### src/rtl/lsu_mem_ctrl_pkg.sv
// Shared encodings and types for the load/store initiator.
// Size codes, FSM states, the response record and the request legality rule.
package lsu_mem_ctrl_pkg;

  localparam int LSU_DW = 32;

  typedef enum logic [1:0] {
    SIZE_B = 2'b00,
    SIZE_H = 2'b01,
    SIZE_W = 2'b10,
    SIZE_X = 2'b11
  } lsu_size_e;

  typedef enum logic [2:0] {
    IDLE   = 3'd0,
    LD_RD  = 3'd1,
    LD_DAT = 3'd2,
    ST_WR  = 3'd3,
    RMW_RD = 3'd4,
    RMW_WR = 3'd5,
    ERR    = 3'd6
  } lsu_state_e;

  typedef struct packed {
    logic              valid;
    logic              err;
    logic [LSU_DW-1:0] rdata;
  } lsu_resp_t;

  // Illegal size code or natural-alignment violation.
  function automatic logic req_bad(lsu_size_e size, logic [1:0] off);
    case (size)
      SIZE_B:  return 1'b0;
      SIZE_H:  return off[0];
      SIZE_W:  return |off;
      default: return 1'b1;
    endcase
  endfunction

endpackage

### src/rtl/lsu_mem_ctrl_if.sv
// Request/response and data_mem bus of the load/store initiator.
// slave = the controller, master = execute stage plus memory.
interface lsu_mem_ctrl_if #(
  parameter int D_WIDTH = 32,
  parameter int A_WIDTH = 32
);
  logic               req_valid;
  logic               req_ready;
  logic               req_we;
  logic [1:0]         req_size;
  logic               req_unsigned;
  logic [A_WIDTH-1:0] req_addr;
  logic [D_WIDTH-1:0] req_wdata;
  logic               resp_valid;
  logic               resp_err;
  logic [D_WIDTH-1:0] resp_rdata;
  logic               mem_we;
  logic [A_WIDTH-1:0] mem_w_addr;
  logic [D_WIDTH-1:0] mem_w_data;
  logic               mem_re;
  logic [A_WIDTH-1:0] mem_r_addr;
  logic [D_WIDTH-1:0] mem_r_data;

  modport slave (
    input  req_valid, req_we, req_size, req_unsigned, req_addr, req_wdata, mem_r_data,
    output req_ready, resp_valid, resp_err, resp_rdata,
           mem_we, mem_w_addr, mem_w_data, mem_re, mem_r_addr
  );

  modport master (
    output req_valid, req_we, req_size, req_unsigned, req_addr, req_wdata, mem_r_data,
    input  req_ready, resp_valid, resp_err, resp_rdata,
           mem_we, mem_w_addr, mem_w_data, mem_re, mem_r_addr
  );
endinterface

### src/rtl/lsu_lane_fmt.sv
// Little-endian lane formatting: load extract/extend and byte/half store merge.
// Purely combinational; fixed 32-bit word with four byte lanes.
module lsu_lane_fmt
  import lsu_mem_ctrl_pkg::*;
(
  input  logic [31:0] word,
  input  logic [31:0] wdata,
  input  logic [1:0]  off,
  input  lsu_size_e   size,
  input  logic        uns,
  output logic [31:0] ld_data,
  output logic [31:0] st_word
);
  logic [31:0] sh;
  logic [15:0] hw;
  logic [31:0] mask;
  logic [31:0] rep;

  always_comb begin
    sh      = word >> {off, 3'b000};
    hw      = off[1] ? word[31:16] : word[15:0];
    ld_data = word;
    mask    = '1;
    rep     = wdata;
    case (size)
      SIZE_B: begin
        ld_data = uns ? {24'b0, sh[7:0]} : {{24{sh[7]}}, sh[7:0]};
        mask    = 32'h0000_00ff << {off, 3'b000};
        rep     = {4{wdata[7:0]}};
      end
      SIZE_H: begin
        ld_data = uns ? {16'b0, hw} : {{16{hw[15]}}, hw};
        mask    = off[1] ? 32'hffff_0000 : 32'h0000_ffff;
        rep     = {2{wdata[15:0]}};
      end
      default: ;
    endcase
    // Replicated data lands in every lane; the mask keeps only the target lane(s).
    st_word = (word & ~mask) | (rep & mask);
  end
endmodule

### src/rtl/lsu_mem_ctrl.sv
// Load/store initiator between execute and word-only data_mem.
// One request at a time; byte/half stores use read-modify-write.
module lsu_mem_ctrl
  import lsu_mem_ctrl_pkg::*;
#(
  parameter int D_WIDTH = 32,
  parameter int A_WIDTH = 32
) (
  input logic           clk,
  input logic           rst_n,
  lsu_mem_ctrl_if.slave bus
);
  lsu_state_e         state_q, state_d;
  logic               we_q, we_d;
  lsu_size_e          size_q, size_d;
  logic               uns_q, uns_d;
  logic [A_WIDTH-1:0] addr_q, addr_d;
  logic [D_WIDTH-1:0] wdata_q, wdata_d;
  lsu_resp_t          resp_q, resp_d;
  logic [31:0]        ld_data, st_word;

  lsu_lane_fmt u_fmt (
    .word    (bus.mem_r_data),
    .wdata   (wdata_q),
    .off     (addr_q[1:0]),
    .size    (size_q),
    .uns     (uns_q),
    .ld_data (ld_data),
    .st_word (st_word)
  );

  assign bus.mem_w_addr = {addr_q[A_WIDTH-1:2], 2'b00};
  assign bus.mem_r_addr = {addr_q[A_WIDTH-1:2], 2'b00};
  assign bus.resp_valid = resp_q.valid;
  assign bus.resp_err   = resp_q.err;
  assign bus.resp_rdata = resp_q.rdata;

  always_comb begin
    state_d        = state_q;
    we_d           = we_q;
    size_d         = size_q;
    uns_d          = uns_q;
    addr_d         = addr_q;
    wdata_d        = wdata_q;
    resp_d         = '0;
    bus.req_ready  = 1'b0;
    bus.mem_we     = 1'b0;
    bus.mem_re     = 1'b0;
    bus.mem_w_data = '0;
    case (state_q)
      IDLE: begin
        bus.req_ready = 1'b1;
        if (bus.req_valid) begin
          we_d    = bus.req_we;
          size_d  = lsu_size_e'(bus.req_size);
          uns_d   = bus.req_unsigned;
          addr_d  = bus.req_addr;
          wdata_d = bus.req_wdata;
          if (req_bad(lsu_size_e'(bus.req_size), bus.req_addr[1:0])) state_d = ERR;
          else if (!bus.req_we)                                     state_d = LD_RD;
          else if (lsu_size_e'(bus.req_size) == SIZE_W)             state_d = ST_WR;
          else                                                      state_d = RMW_RD;
        end
      end
      LD_RD: begin
        bus.mem_re = 1'b1;
        state_d    = LD_DAT;
      end
      LD_DAT: begin
        resp_d.valid = 1'b1;
        resp_d.rdata = ld_data;
        state_d      = IDLE;
      end
      ST_WR: begin
        bus.mem_we     = 1'b1;
        bus.mem_w_data = wdata_q;
        resp_d.valid   = 1'b1;
        state_d        = IDLE;
      end
      RMW_RD: begin
        bus.mem_re = 1'b1;
        state_d    = RMW_WR;
      end
      RMW_WR: begin
        // Old word arrives this cycle from the RMW_RD read.
        bus.mem_we     = 1'b1;
        bus.mem_w_data = st_word;
        resp_d.valid   = 1'b1;
        state_d        = IDLE;
      end
      ERR: begin
        resp_d.valid = 1'b1;
        resp_d.err   = 1'b1;
        state_d      = IDLE;
      end
      default: state_d = IDLE;
    endcase
  end

  always_ff @(posedge clk or negedge rst_n) begin
    if (!rst_n) begin
      state_q <= IDLE;
      we_q    <= 1'b0;
      size_q  <= SIZE_B;
      uns_q   <= 1'b0;
      addr_q  <= '0;
      wdata_q <= '0;
      resp_q  <= '0;
    end else begin
      state_q <= state_d;
      we_q    <= we_d;
      size_q  <= size_d;
      uns_q   <= uns_d;
      addr_q  <= addr_d;
      wdata_q <= wdata_d;
      resp_q  <= resp_d;
    end
  end
endmodule

### src/flat_wrapper.sv
// flat-port wrapper written by rule: the top's interface ports become plain ports
module lsu_mem_ctrl_flat import lsu_mem_ctrl_pkg::*;
#(
  parameter int D_WIDTH = 32,
  parameter int A_WIDTH = 32
)
  (clk, rst_n, bus_req_valid, bus_req_we, bus_req_size, bus_req_unsigned, bus_req_addr, bus_req_wdata, bus_mem_r_data, bus_req_ready, bus_resp_valid, bus_resp_err, bus_resp_rdata, bus_mem_we, bus_mem_w_addr, bus_mem_w_data, bus_mem_re, bus_mem_r_addr);
  lsu_mem_ctrl_if #(.D_WIDTH(D_WIDTH), .A_WIDTH(A_WIDTH)) bus_i ();
  input logic clk;
  input logic rst_n;
  input wire logic [$bits(bus_i.req_valid)-1:0] bus_req_valid;
  input wire logic [$bits(bus_i.req_we)-1:0] bus_req_we;
  input wire logic [$bits(bus_i.req_size)-1:0] bus_req_size;
  input wire logic [$bits(bus_i.req_unsigned)-1:0] bus_req_unsigned;
  input wire logic [$bits(bus_i.req_addr)-1:0] bus_req_addr;
  input wire logic [$bits(bus_i.req_wdata)-1:0] bus_req_wdata;
  input wire logic [$bits(bus_i.mem_r_data)-1:0] bus_mem_r_data;
  output wire logic [$bits(bus_i.req_ready)-1:0] bus_req_ready;
  output wire logic [$bits(bus_i.resp_valid)-1:0] bus_resp_valid;
  output wire logic [$bits(bus_i.resp_err)-1:0] bus_resp_err;
  output wire logic [$bits(bus_i.resp_rdata)-1:0] bus_resp_rdata;
  output wire logic [$bits(bus_i.mem_we)-1:0] bus_mem_we;
  output wire logic [$bits(bus_i.mem_w_addr)-1:0] bus_mem_w_addr;
  output wire logic [$bits(bus_i.mem_w_data)-1:0] bus_mem_w_data;
  output wire logic [$bits(bus_i.mem_re)-1:0] bus_mem_re;
  output wire logic [$bits(bus_i.mem_r_addr)-1:0] bus_mem_r_addr;
  assign bus_i.req_valid = bus_req_valid;
  assign bus_i.req_we = bus_req_we;
  assign bus_i.req_size = bus_req_size;
  assign bus_i.req_unsigned = bus_req_unsigned;
  assign bus_i.req_addr = bus_req_addr;
  assign bus_i.req_wdata = bus_req_wdata;
  assign bus_i.mem_r_data = bus_mem_r_data;
  assign bus_req_ready = bus_i.req_ready;
  assign bus_resp_valid = bus_i.resp_valid;
  assign bus_resp_err = bus_i.resp_err;
  assign bus_resp_rdata = bus_i.resp_rdata;
  assign bus_mem_we = bus_i.mem_we;
  assign bus_mem_w_addr = bus_i.mem_w_addr;
  assign bus_mem_w_data = bus_i.mem_w_data;
  assign bus_mem_re = bus_i.mem_re;
  assign bus_mem_r_addr = bus_i.mem_r_addr;
  lsu_mem_ctrl #(.D_WIDTH(D_WIDTH), .A_WIDTH(A_WIDTH)) u_core (.clk(clk), .rst_n(rst_n), .bus(bus_i));
endmodule
### config.mk
export PLATFORM = ihp-sg13g2
export DESIGN_NAME = lsu_mem_ctrl_flat
export DESIGN_NICKNAME = d
export VERILOG_FILES = /design/src/rtl/lsu_mem_ctrl_pkg.sv /design/src/rtl/lsu_mem_ctrl_if.sv /design/src/rtl/lsu_lane_fmt.sv /design/src/rtl/lsu_mem_ctrl.sv /design/src/flat_wrapper.sv
export SDC_FILE = /design/constraint.sdc
export NUM_CORES = 1
export LEC_CHECK = 0
export ABC_AREA = 1
export BUFFER_PORTS_ARGS = -buffer_cell sg13g2_buf_4
export CAP_MARGIN = 20
export CORE_ASPECT_RATIO = 0.75
export CORE_UTILIZATION = 50
export CTS_CLUSTER_DIAMETER = 40
export CTS_CLUSTER_SIZE = 8
export DETAILED_ROUTE_END_ITERATION = 10
export PLACE_DENSITY = 0.84
export SLEW_MARGIN = 0
export SYNTH_ARGS = -nofsm -noshare
export SYNTH_HDL_FRONTEND = slang
export SYNTH_HIERARCHICAL = 1
export SYNTH_SLANG_ARGS = --single-unit
export TNS_END_PERCENT = 10
### constraint.sdc
create_clock -name clk -period 2.7 [get_ports clk]
set_clock_uncertainty 0.1 [all_clocks]
set_input_delay 0.54 -clock clk [delete_from_list [all_inputs] [get_ports clk]]
set_output_delay 0.54 -clock clk [all_outputs]
set_load 0.05 [all_outputs]
* Word level (Yosys, flattened, before mapping)
Cells that the tools add are included.
** Word-level totals
- Input bits :: 103
- Flip-flop bits (word level) :: 104
- Output and inout port bits :: 133
** Operators by class
- Shift-type cells :: 2
- Reduce and logical (&&, ||, !) cells :: 8
- Bitwise gates (word level) :: 4
- Mux-type cells :: 22
- Equality and inequality tests :: 10
** Operators by type and width (number)
- one-hot mux 32 bit (2 select lines) :: 4
- 2-to-1 mux 32 bit :: 4
- bitwise AND 32 bit :: 2
- NOT 32 bit :: 1
- OR 32 bit :: 1
- << shifter 8 x 5 -> 32 bit, first input constant :: 1
- right shift 32 x 5 -> 8 bit :: 1
- 2-to-1 mux 16 bit :: 1
- 2-to-1 mux 3 bit :: 4
- == test 3 bit, second input constant :: 3
- one-hot mux 3 bit (3 select lines) :: 1
- 2-to-1 mux 1 bit :: 7
- == test 3 x 2 -> 1 bit, second input constant :: 2
- OR reduction 2 bit :: 3
- == test 2 x 1 -> 1 bit, second input constant :: 2
- logical NOT 2 bit :: 2
- OR reduction 4 bit :: 1
- == test 3 x 1 -> 1 bit, second input constant :: 1
- logical NOT 3 bit :: 1
- one-hot mux 1 bit (3 select lines) :: 1
- == test 2 bit, second input constant :: 1
- inequality test 2 bit, second input constant :: 1
- AND reduction 2 bit :: 1

* Logic depth before layout (Yosys ltp)
Gate-level depths: netlist (run 1).
- Depth in word-level cells :: 7
- Mapped depth :: 11
- Depth with buffers taken out :: 9

* Hierarchy
Netlist (run 1), hierarchy kept.
** By module, submodules not included
- lsu_mem_ctrl :: cells an instance 526, sequential area each 5094.8 µm², times used 1, area each 8455.1 µm²
- lsu_lane_fmt :: cells an instance 295, sequential area each 0.0 µm², times used 1, area each 2436.4 µm²

* Worst setup path after synthesis (run 1)
Ideal clock, no wire load.
- Path kind :: flip-flop to output port
- Start :: reg u_core.size_q[1]
- End :: out bus_mem_w_data[6]
- Data required time :: 2060 ps
- Arrival time :: 1074 ps
- Path slack :: 986 ps
- Stages on the path, launching flop included :: 12
- Path through :: dfrbpq_1 buf_8 nor2_2 inv_1 nand2_1 o21ai_1 buf_2 buf_4 nand2_1 o21ai_1 nand2_1 o21ai_1
** On the way
- Word-level cells in the longest chain between the ends :: 6
- Elaborated cells between the ends (all ways) :: 8
- Classes of those cells :: eq/ne: 1; mux: 2; bitwise: 4; reduce/logical: 1
** Ends and longest elaborated chain
- from (decl) :: RTL line lsu_mem_ctrl.sv:15 : lsu_size_e size_q, size_d;
- from (signal assigned) :: RTL line lsu_mem_ctrl.sv:112 : size_q <= size_d;
- == test 2 x 1 -> 1 bit or logical NOT 2 bit (tied branches) :: RTL line lsu_lane_fmt.sv:25 : case (size)
- one-hot mux 32 bit (2 select lines) * :: RTL line lsu_lane_fmt.sv:25
- NOT 32 bit :: RTL line lsu_lane_fmt.sv:39 : st_word = (word & ~mask) | (rep & mask);
- bitwise AND 32 bit :: RTL line lsu_lane_fmt.sv:39
- OR 32 bit * :: RTL line lsu_lane_fmt.sv:39
- via u_core.st_word[6] :: RTL line lsu_mem_ctrl.sv:20 : logic [31:0] ld_data, st_word;
- one-hot mux 32 bit (2 select lines) * :: RTL line lsu_mem_ctrl.sv:50 : case (state_q)
- to (decl) :: RTL line flat_wrapper.sv:24 : output wire logic [$bits(bus_i.mem_w_data)-1:0] bus_mem_w_data;
The timed path passes the listed nets; every way through them passes the cells marked *.

* Worst setup path after layout (run 1)
- Start :: reg u_core.size_q[1]
- End :: out bus_mem_w_data[4]
Same word-level chain as after synthesis.

==> results of run 1 <==
==> cells by family (layout without fill, tap and decap cells) <==
family	after synthesis	count (layout)	share of synthesized area [%]
AOI/OAI and AO/OA	177	177	14.87
DFF	104	104	46.78
and+or+nand+nor	321	321	23.11
other	1	4	0.06664
buffers and inverters	218	448	15.18
==> per-stage QoR <==
| stage | hold WS (ns) | util, % | instance area, sq um | cells | total power [W] |
|---|---|---|---|---|---|
| final | 0.2072 | 68.93 | 14610 | 1054 | 0.008525 |
| after detailed placement | 0.2003 | 65.18 | 13810 | 1029 | 0.007161 |
| after global placement | 0.1801 | 65.18 | 13810 | 1029 | 0.007076 |
| after floorplan | 0.1679 | - | 10910 | 824 | 0.006024 |
| after global routing | 0.2229 | 68.93 | 14610 | 1054 | 0.008954 |
| after CTS | 0.2096 | 68.92 | 14610 | 1054 | 0.008526 |
==> worst paths after layout <==
kind	endpoint	cells past startpoint
min in group asynchronous	u_core/wdata_q[27]$_DFFE_PN0P_	2
min	u_core/addr_q[3]$_DFFE_PN0P_	2
max in group asynchronous	u_core/addr_q[26]$_DFFE_PN0P_	4
max	bus_mem_w_data[4]	12
min reg2reg	u_core/addr_q[3]$_DFFE_PN0P_	2
max reg2reg	u_core/bus.resp_rdata[6]$_DFF_PN0_	10
==> registers in the layout, indices dropped and copies added, names as in the netlist <==
| signal | count |
|---|---|
| u_core/wdata_q | 32 |
| u_core/bus.resp_err | 1 |
| u_core/uns_q | 1 |
| u_core/size_q | 2 |
| u_core/state_q | 3 |
| u_core/addr_q | 32 |
| u_core/bus.resp_rdata | 32 |
| u_core/bus.resp_valid | 1 |
==> critical path, delay by kind of cell (launching register included) <==
family,cells,cell delay [ns]
AO/OA/AOI/OAI,3,0.27
AND/OR/NAND/NOR,4,0.41
flip-flops,1,0.19
buffers and inverters,5,0.74
==> cell type report <==
cell class / instances / area, sq um / share of cell area [%]
Inverter: 109 / 596.9 / 4.086
Timing Repair Buffer: 314 / 3959 / 27.10
Multi-Input combinational cell: 498 / 4137 / 28.32
Sequential cell: 104 / 5095 / 34.87
Tie cell: 4 / 29.03 / 0.1987
Clock inverter: 8 / 43.55 / 0.2981
Clock buffer: 17 / 749.3 / 5.129
==> synth_stat cells <==
| cell type | count | area share (%) |
|---|---|---|
| nor2_2 | 4 | 0.40 |
| buf_8 | 10 | 2.2 |
| nor2_1 | 63 | 4.2 |
| buf_4 | 5 | 0.67 |
| inv_2 | 2 | 0.13 |
| buf_16 | 1 | 0.42 |
| nand2_2 | 5 | 0.50 |
| buf_1 | 78 | 5.2 |
| and2_1 | 1 | 0.083 |
| nor3_1 | 2 | 0.17 |
| inv_1 | 107 | 5.3 |
| dfrbpq_1 | 104 | 47 |
| a22oi_1 | 8 | 0.80 |
| nor2b_1 | 34 | 2.8 |
| nor2b_2 | 1 | 0.12 |
| tielo | 1 | 0.067 |
| a21oi_1 | 47 | 3.9 |
| nand2_1 | 166 | 11 |
| buf_2 | 15 | 1.2 |
| nand2b_1 | 7 | 0.58 |
| nand3_1 | 38 | 3.2 |
| o21ai_1 | 122 | 10 |
==> where the power goes <==
part | internal, W | switching, W
logic | 0.00142 | 0.00255
registers | 0.00291 | 0.000294
clock network | 0.000895 | 0.000448
==> metal layers <==
metal | wire (um) | track usage [%] | vias to the layer above | part of all wire (%)
Metal3 | 13000 | 18.60 | 183 | 48
Metal5 | 40 | 0 | - | 0.15
Metal1 | - | - | 3044 | -
Metal2 | 13240 | 25.84 | 2577 | 48
Metal4 | 1013 | 0.3510 | 7 | 3.7
==> impl_metrics.json, run 1 <==
{
  "grt_start_max_net_pins": 17,
  "mostFrequentLayoutCells": "buf_4, nand2_1, o21ai_1",
  "place_ws_ns": 0.5149,
  "crit_path_end_kind": "output pin",
  "die_h_um": 162.8,
  "start_util_pct": 51.39,
  "ios": 236,
  "nNetsFinal": 1151,
  "hold_start": "u_core/addr_q[3]$_DFFE_PN0P_",
  "coreArea_sq_um": 21200,
  "cts_buffers": 17,
  "clkTransAtPathRegs_ns": 0.03,
  "hold_violations": 0,
  "syn-instance-count": 821,
  "maxCapViolations": 0,
  "ys_ff_latch": 104,
  "tightest_slew_ns": 0.3470,
  "status": "complete, but fails checks",
  "cp-startpoint": "u_core/size_q[1]$_DFFE_PN0P_",
  "syn_avg_cell_area_sq_um": 13.27,
  "cts-root-buf": "buf_8",
  "syn_area_sq_um": 10890,
  "clockBufferDepth": 2,
  "fin_crit_sh_pct": 94.41,
  "peakVddDrop_uv": 12890,
  "drc": 0,
  "crit_chain": "buf_1 > nor2_2 > inv_1 > nand2_1 > o21ai_1 > buf_2 > buf_1 > nand2_1 > o21ai_1 > nand2_1 > o21ai_1 > buf_4",
  "rows": 33,
  "p_per_area_nw_per_um2": 583.5,
  "taps": 0,
  "area.growth.synth_to_final_pct": 34.13,
  "hold_path.class": "reg -> reg",
  "r2r-start": "u_core/size_q[1]$_DFFE_PN0P_",
  "setup_slack_ns": 0.1508,
  "yosysWarnings": 5,
  "cp_max_fo": 8,
  "ys_seq_area_share_pct": 46.78,
  "max_slew_margin_pct": 86.16,
  "fillers": 1090,
  "dp_hpwl_um": 22880,
  "insertedDiodeCount": 0,
  "drt-initial-drc-count": 316,
  "setup_tns_ns": 0,
  "grt_pass1_wl_um": 41310,
  "setup.worst_path.class": "reg -> out",
  "dieArea_sq_um": 33450,
  "leakagePower_nw": 526.2,
  "wl_um": 27300,
  "hold_buffers": 0,
  "antenna_found_initial": 0,
  "postCtsSetupBuffers": 0,
  "cts_tree": "built",
  "r2r_slack_ns": 0.95,
  "synth_cell_types": 22,
  "min_period_ns": 2.549,
  "slowest_delay_ns": 0.19,
  "grt_overflow_total": 0,
  "wl_per_cell_um": 25.90,
  "insertion_delay_ns": 0.30,
  "cts_sinks": 104,
  "max_freq_mhz": 392.3,
  "rsz0062_at_grt": "no",
  "gp_congestion": 0.5674,
  "numPortBuffers": 231,
  "drv_fanout": 1,
  "viasPerCell": 5.513,
  "cp.arrival_ns": 1.91,
  "cpMaxStageDelayCell": "dfrbpq_1",
  "grtUsageTotal_pct": 11.00,
  "drive_above_1_share_pct": 24.86,
  "antenna_left": 0,
  "setup_violations": 0,
  "h-tree-depth": 4,
  "final_common_cell": "buf_4",
  "cts_resized": 0,
  "crit_required_ns": 2.06,
  "violations": "fanout limit",
  "die-width_um": 205.4,
  "slew_viol_final": 0,
  "first_pass_iters": 4,
  "vias": 5811,
  "grt_pass1_vias": 5876,
  "cp-start-kind": "flop"
}
Note: power is estimated with default switching activity, not from simulation.
==> inputs of run 2 (changes only) <==
Settings changed: CORE_UTILIZATION 50 to 47, PLACE_DENSITY 0.84 to 0.83.
Clock period 2.7 ns to 2.3 ns, I/O delays scaled along.
==> run 2 against run 1 <==
Effect of this change:
- the flow still finishes with violations (fanout limit)
- register-to-register slack worse by 0.39 ns
- sequential share of layout area shrank 0.20 points
- via count up 0.33%
- critical path depth fell by 1
- final area rose by 0.62%
- critical endpoint is now bus_mem_w_data[1]
- largest cell class unchanged
==> impl_metrics.json, run 2 (synthesis gave the netlist of run 1 again) <==
{
  "rows": 34,
  "insertedDiodeCount": 0,
  "gp_congestion": 0.5533,
  "place_ws_ns": 0.3977,
  "violations": "fanout limit",
  "die_h_um": 166.8,
  "cp-start-kind": "flop",
  "dr_wl_metal4_um": 977,
  "mostFrequentLayoutCells": "buf_4, nand2_1, o21ai_1",
  "numPortBuffers": 231,
  "metal2_length_um": 13760,
  "dieArea_sq_um": 35170,
  "max_freq_mhz": 458.3,
  "drive_above_1_share_pct": 26.11,
  "dp_hpwl_um": 23670,
  "grtUsageTotal_pct": 10.58,
  "cts_tree": "built",
  "cts-root-buf": "buf_8",
  "status": "complete, but fails checks",
  "drt-initial-drc-count": 323,
  "maxCapViolations": 0,
  "insertion_delay_ns": 0.29,
  "grt_start_max_net_pins": 17,
  "start_util_pct": 48.37,
  "p_per_area_nw_per_um2": 685.4,
  "cts_sinks": 104,
  "first_pass_iters": 4,
  "drc": 0,
  "peakVddDrop_uv": 17950,
  "setup_tns_ns": 0,
  "cp.arrival_ns": 1.62,
  "setup.worst_path.class": "reg -> out",
  "setup_violations": 0,
  "hold_path.class": "reg -> reg",
  "clockBufferDepth": 2,
  "cpMaxStageDelayCell": "dfrbpq_1",
  "crit_chain": "nor2_2 > inv_1 > nand2_1 > o21ai_1 > buf_4 > buf_1 > nand2_1 > o21ai_1 > nand2_1 > o21ai_1 > buf_4",
  "grt_overflow_total": 0,
  "rsz0062_at_grt": "no",
  "hold_violations": 0,
  "slew_viol_final": 0,
  "top_layer_used": "Metal5",
  "taps": 0,
  "clkTransAtPathRegs_ns": 0.03,
  "slowest_delay_ns": 0.23,
  "final_common_cell": "buf_4",
  "cts_buffers": 17,
  "leakagePower_nw": 607.0,
  "die-width_um": 210.8,
  "area.growth.synth_to_final_pct": 34.97,
  "wl_um": 28000,
  "fin_crit_sh_pct": 94.87,
  "drv_fanout": 1,
  "tightest_slew_ns": 0.3609,
  "grt_pass1_wl_um": 42000,
  "coreArea_sq_um": 22520,
  "viasPerCell": 5.495,
  "antenna_left": 0,
  "ios": 236,
  "crit_path_end_kind": "output pin",
  "crit_required_ns": 1.74,
  "dr_wl_metal3_um": 13250,
  "antenna_found_initial": 0,
  "nNetsFinal": 1158,
  "setup_slack_ns": 0.1179,
  "vias": 5830,
  "max_slew_margin_pct": 85.61,
  "min_period_ns": 2.182,
  "grt_pass1_vias": 5963,
  "cp_max_fo": 8,
  "wl_per_cell_um": 26.39,
  "h-tree-depth": 4
}
## run 2: per-stage QoR
| step | utilization, % | area (sq um) | cells | hold slack, ns | power, W |
|---|---|---|---|---|---|
| detailed placement | 61.48 | 13840 | 1030 | 0.1961 | 0.008437 |
| CTS | 65.00 | 14640 | 1055 | 0.2073 | 0.01004 |
| global placement | 61.48 | 13840 | 1030 | 0.1796 | 0.008338 |
| global route | 65.29 | 14700 | 1061 | 0.2158 | 0.01057 |
| finish | 65.29 | 14700 | 1061 | 0.2039 | 0.01008 |
| floorplan | - | 10910 | 824 | 0.1679 | 0.007071 |
## run 2: path summary, 6_finish.rpt
path / start / to / slack [ns] / depth (start not counted)
max: u_core/size_q[1]$_DFFE_PN0P_ / bus_mem_w_data[1] / 0.12 / 11
min: u_core/wdata_q[17]$_DFFE_PN0P_ / u_core/wdata_q[17]$_DFFE_PN0P_ / 0.20 / 2
max reg2reg: u_core/addr_q[1]$_DFFE_PN0P_ / u_core/bus.resp_rdata[29]$_DFF_PN0_ / 0.56 / 12
min reg2reg: u_core/wdata_q[17]$_DFFE_PN0P_ / u_core/wdata_q[17]$_DFFE_PN0P_ / 0.20 / 2
max in group asynchronous: rst_n / u_core/bus.resp_rdata[28]$_DFF_PN0_ / 1.18 / 4
min in group asynchronous: rst_n / u_core/state_q[0]$_DFFE_PN0P_ / 0.28 / 1
## run 2: power breakdown
part	internal, W	total [W]	switching [W]
clock network	0.00105	0.00158	0.000527
registers	0.00342	0.00376	0.000344
logic	0.00171	0.00473	0.00303
## run 2: repair_timing
| action | 4_1_cts | 5_1_grt |
|---|---|---|
| resized for setup | 0 | 6 |
| setup buffers | 0 | 6 |
| setup endpoints to repair | 0 | 20 |
| hold buffers | 0 | 0 |
## run 2: layout make-up
type | instances | area, sq um
fill | 1179 | 7816
sequential | 104 | 5097
multi-input combinational | 498 | 4140
timing repair buffer | 321 | 4041
clock buffer | 17 | 749.3
inverter | 109 | 600.6
clock inverter | 8 | 43.55
tie | 4 | 29.03
## run 2: layer usage
| layer | global-route usage (%) | vias up |
|---|---|---|
| Metal1 | - | 3068 |
| Metal2 | 24.70 | 2589 |
| Metal3 | 18.08 | 171 |
| Metal4 | 0.2144 | 2 |
| Metal5 | 0 | - |
## run 2: worst max-delay path, delay by kind of cell, from the launching register on
family	cells	cell delay [ns]
buf+inv	4	0.53
simple gates	4	0.37
flops	1	0.23
compound gates	3	0.18
==> inputs of run 3 (changes only) <==
Settings changed: MAX_ROUTING_LAYER set to Metal4.
==> run 3 against run 2 <==
Effect of this change:
- the run still ends with fanout limit unresolved
- register-to-register slack is essentially flat
- die area is the same
- cell count shrank 0.28%
==> impl_metrics.json, run 3 (synthesis gave the netlist of run 1 again) <==
{
  "status": "complete, but fails checks",
  "violations": "fanout limit",
  "fillers": 1179,
  "seqPwrFrac_pct": 37.4,
  "switchingPower_w": 0.003889,
  "regArea_sq_um": 5097,
  "peakVddDrop_uv": 21830,
  "vias": 5810,
  "die_h_um": 166.8,
  "drv_fanout": 1,
  "cp_max_fo": 8,
  "fin_cells": 1058,
  "numPortBuffers": 231,
  "fin_crit_sh_pct": 95.06,
  "hold_violations": 0,
  "grt_pass1_vias": 5992,
  "leakagePower_nw": 608.6,
  "maxCapViolations": 0,
  "final_common_cell": "buf_4",
  "rsz0062_at_grt": "yes",
  "grt_pass1_wl_um": 42070,
  "grtUsageTotal_pct": 14.68,
  "drive_above_1_share_pct": 26.09,
  "crit_path_end_kind": "output pin",
  "hold_path.class": "reg -> reg",
  "grt_overflow_total": 0,
  "max_slew_margin_pct": 85.49,
  "viasPerCell": 5.491,
  "wl_um": 27920,
  "nNetsFinal": 1155,
  "cts_buffers": 17,
  "cts_sinks": 104,
  "mostFrequentLayoutCells": "buf_4, nand2_1, o21ai_1",
  "drc": 0,
  "cts-root-buf": "buf_8",
  "ios": 236,
  "cts_tree": "built",
  "slew_viol_final": 0,
  "first_pass_iters": 4,
  "crit_required_ns": 1.74,
  "clockBufferDepth": 2,
  "multi_input_area_sq_um": 4137,
  "insertedDiodeCount": 0,
  "start_util_pct": 48.37,
  "antenna_left": 0,
  "cp.arrival_ns": 1.63,
  "min_period_ns": 2.186,
  "tightest_slew_ns": 0.3639,
  "slowest_delay_ns": 0.23,
  "switching_share_pct": 38.67,
  "setup_violations": 0,
  "hold_buffers": 0,
  "cp-start-kind": "flop",
  "clock_power_share_pct": 15.7,
  "rows": 34,
  "drt-initial-drc-count": 326,
  "insertion_delay_ns": 0.29,
  "comb_power_share_pct": 46.9,
  "crit_chain": "nor2_2 > inv_1 > nand2_1 > o21ai_1 > buf_4 > buf_1 > nand2_1 > o21ai_1 > nand2_1 > o21ai_1 > buf_4",
  "wl_per_cell_um": 26.39,
  "gp_congestion": 0.6923,
  "fin_hold_ws_ns": 0.2023,
  "dp_hpwl_um": 23670,
  "die-width_um": 210.8,
  "grt_start_max_net_pins": 17,
  "area.growth.synth_to_final_pct": 34.73,
  "coreArea_sq_um": 22520,
  "p_int_w": 0.006168,
  "p_per_area_nw_per_um2": 685.4,
  "cpMaxStageDelayCell": "dfrbpq_1",
  "clkTransAtPathRegs_ns": 0.03,
  "taps": 0,
  "dieArea_sq_um": 35170,
  "h-tree-depth": 4,
  "setup.worst_path.class": "reg -> out",
  "max_freq_mhz": 457.4,
  "antenna_found_initial": 0,
  "place_inst": 1030
}
==> run 3: changes by cell type in the layout (fill, tap and decap cells not counted) <==
cell and delta:
nand2_2 -1, buf_1 -3, nand2_1 +1
==> run 3: cell type report <==
| cell class | count | share of cell area, % |
|---|---|---|
| sequential | 104 | 34.73 |
| multi-input combinational | 498 | 28.19 |
| timing repair buffer | 318 | 27.39 |
| clock buffer | 17 | 5.106 |
| inverter | 109 | 4.092 |
| clock inverter | 8 | 0.2967 |
| tie | 4 | 0.1978 |
==> run 3: critical path, delay by kind of cell (launching register included) <==
family | cells | cell delay, ns
AOI/OAI and AO/OA | 3 | 0.18
buffers and inverters | 4 | 0.54
DFF | 1 | 0.23
and+or+nand+nor | 4 | 0.38
==> run 3: per-stage QoR <==
step	utilization (%)	setup TNS, ns	total power (W)	setup slack (ns)	area [sq um]
after global routing	65.17	-0.01441	0.01056	-0.01441	14670
after global placement	61.48	0	0.008338	0.4584	13840
final	65.17	0	0.01006	0.1137	14670
after floorplan	-	0	0.007071	0.6665	10910
after detailed placement	61.48	0	0.008437	0.3977	13840
after CTS	65.00	0	0.01004	0.04196	14640
==> run 3: metal layers <==
metal / track usage (%) / routed length (um) / part of all wire [%]
Metal5: - / 0 / 0
Metal2: 24.72 / 13830 / 50
Metal4: 0.2397 / 827 / 3.0
Metal3: 18.05 / 13260 / 47
==> run 3: path summary, 6_finish.rpt <==
path                            slack, ns  depth (start not counted)                             endpoint                            from
worst max-delay path                 0.11                         11                    bus_mem_w_data[1]    u_core/size_q[1]$_DFFE_PN0P_
max in group asynchronous            1.18                          4  u_core/bus.resp_rdata[29]$_DFF_PN0_                           rst_n
worst min register to register       0.20                          2       u_core/wdata_q[17]$_DFFE_PN0P_  u_core/wdata_q[17]$_DFFE_PN0P_
worst max register to register       0.56                         12  u_core/bus.resp_rdata[29]$_DFF_PN0_    u_core/addr_q[1]$_DFFE_PN0P_
worst min-delay path                 0.20                          2       u_core/wdata_q[17]$_DFFE_PN0P_  u_core/wdata_q[17]$_DFFE_PN0P_
min in group asynchronous            0.28                          1        u_core/state_q[0]$_DFFE_PN0P_                           rst_n
==> run 3: power groups by stage <==
stage / Sequential (W) / Clock (W) / Combinational [W]
4_1_cts: 0.00376 / 0.00160 / 0.00467
5_1_grt: 0.00383 / 0.00167 / 0.00506
3_5_place_dp: 0.00378 / 0 / 0.00466
6_report: 0.00376 / 0.00158 / 0.00472
2_1_floorplan: 0.00387 / 0 / 0.00320
3_3_place_gp: 0.00376 / 0 / 0.00457
==> run 3: timing repair <==
action	in CTS	in global routing
endpoints found under the setup margin	0	19
gates resized for setup	0	5
hold endpoints to repair	0	0
setup buffers	0	3
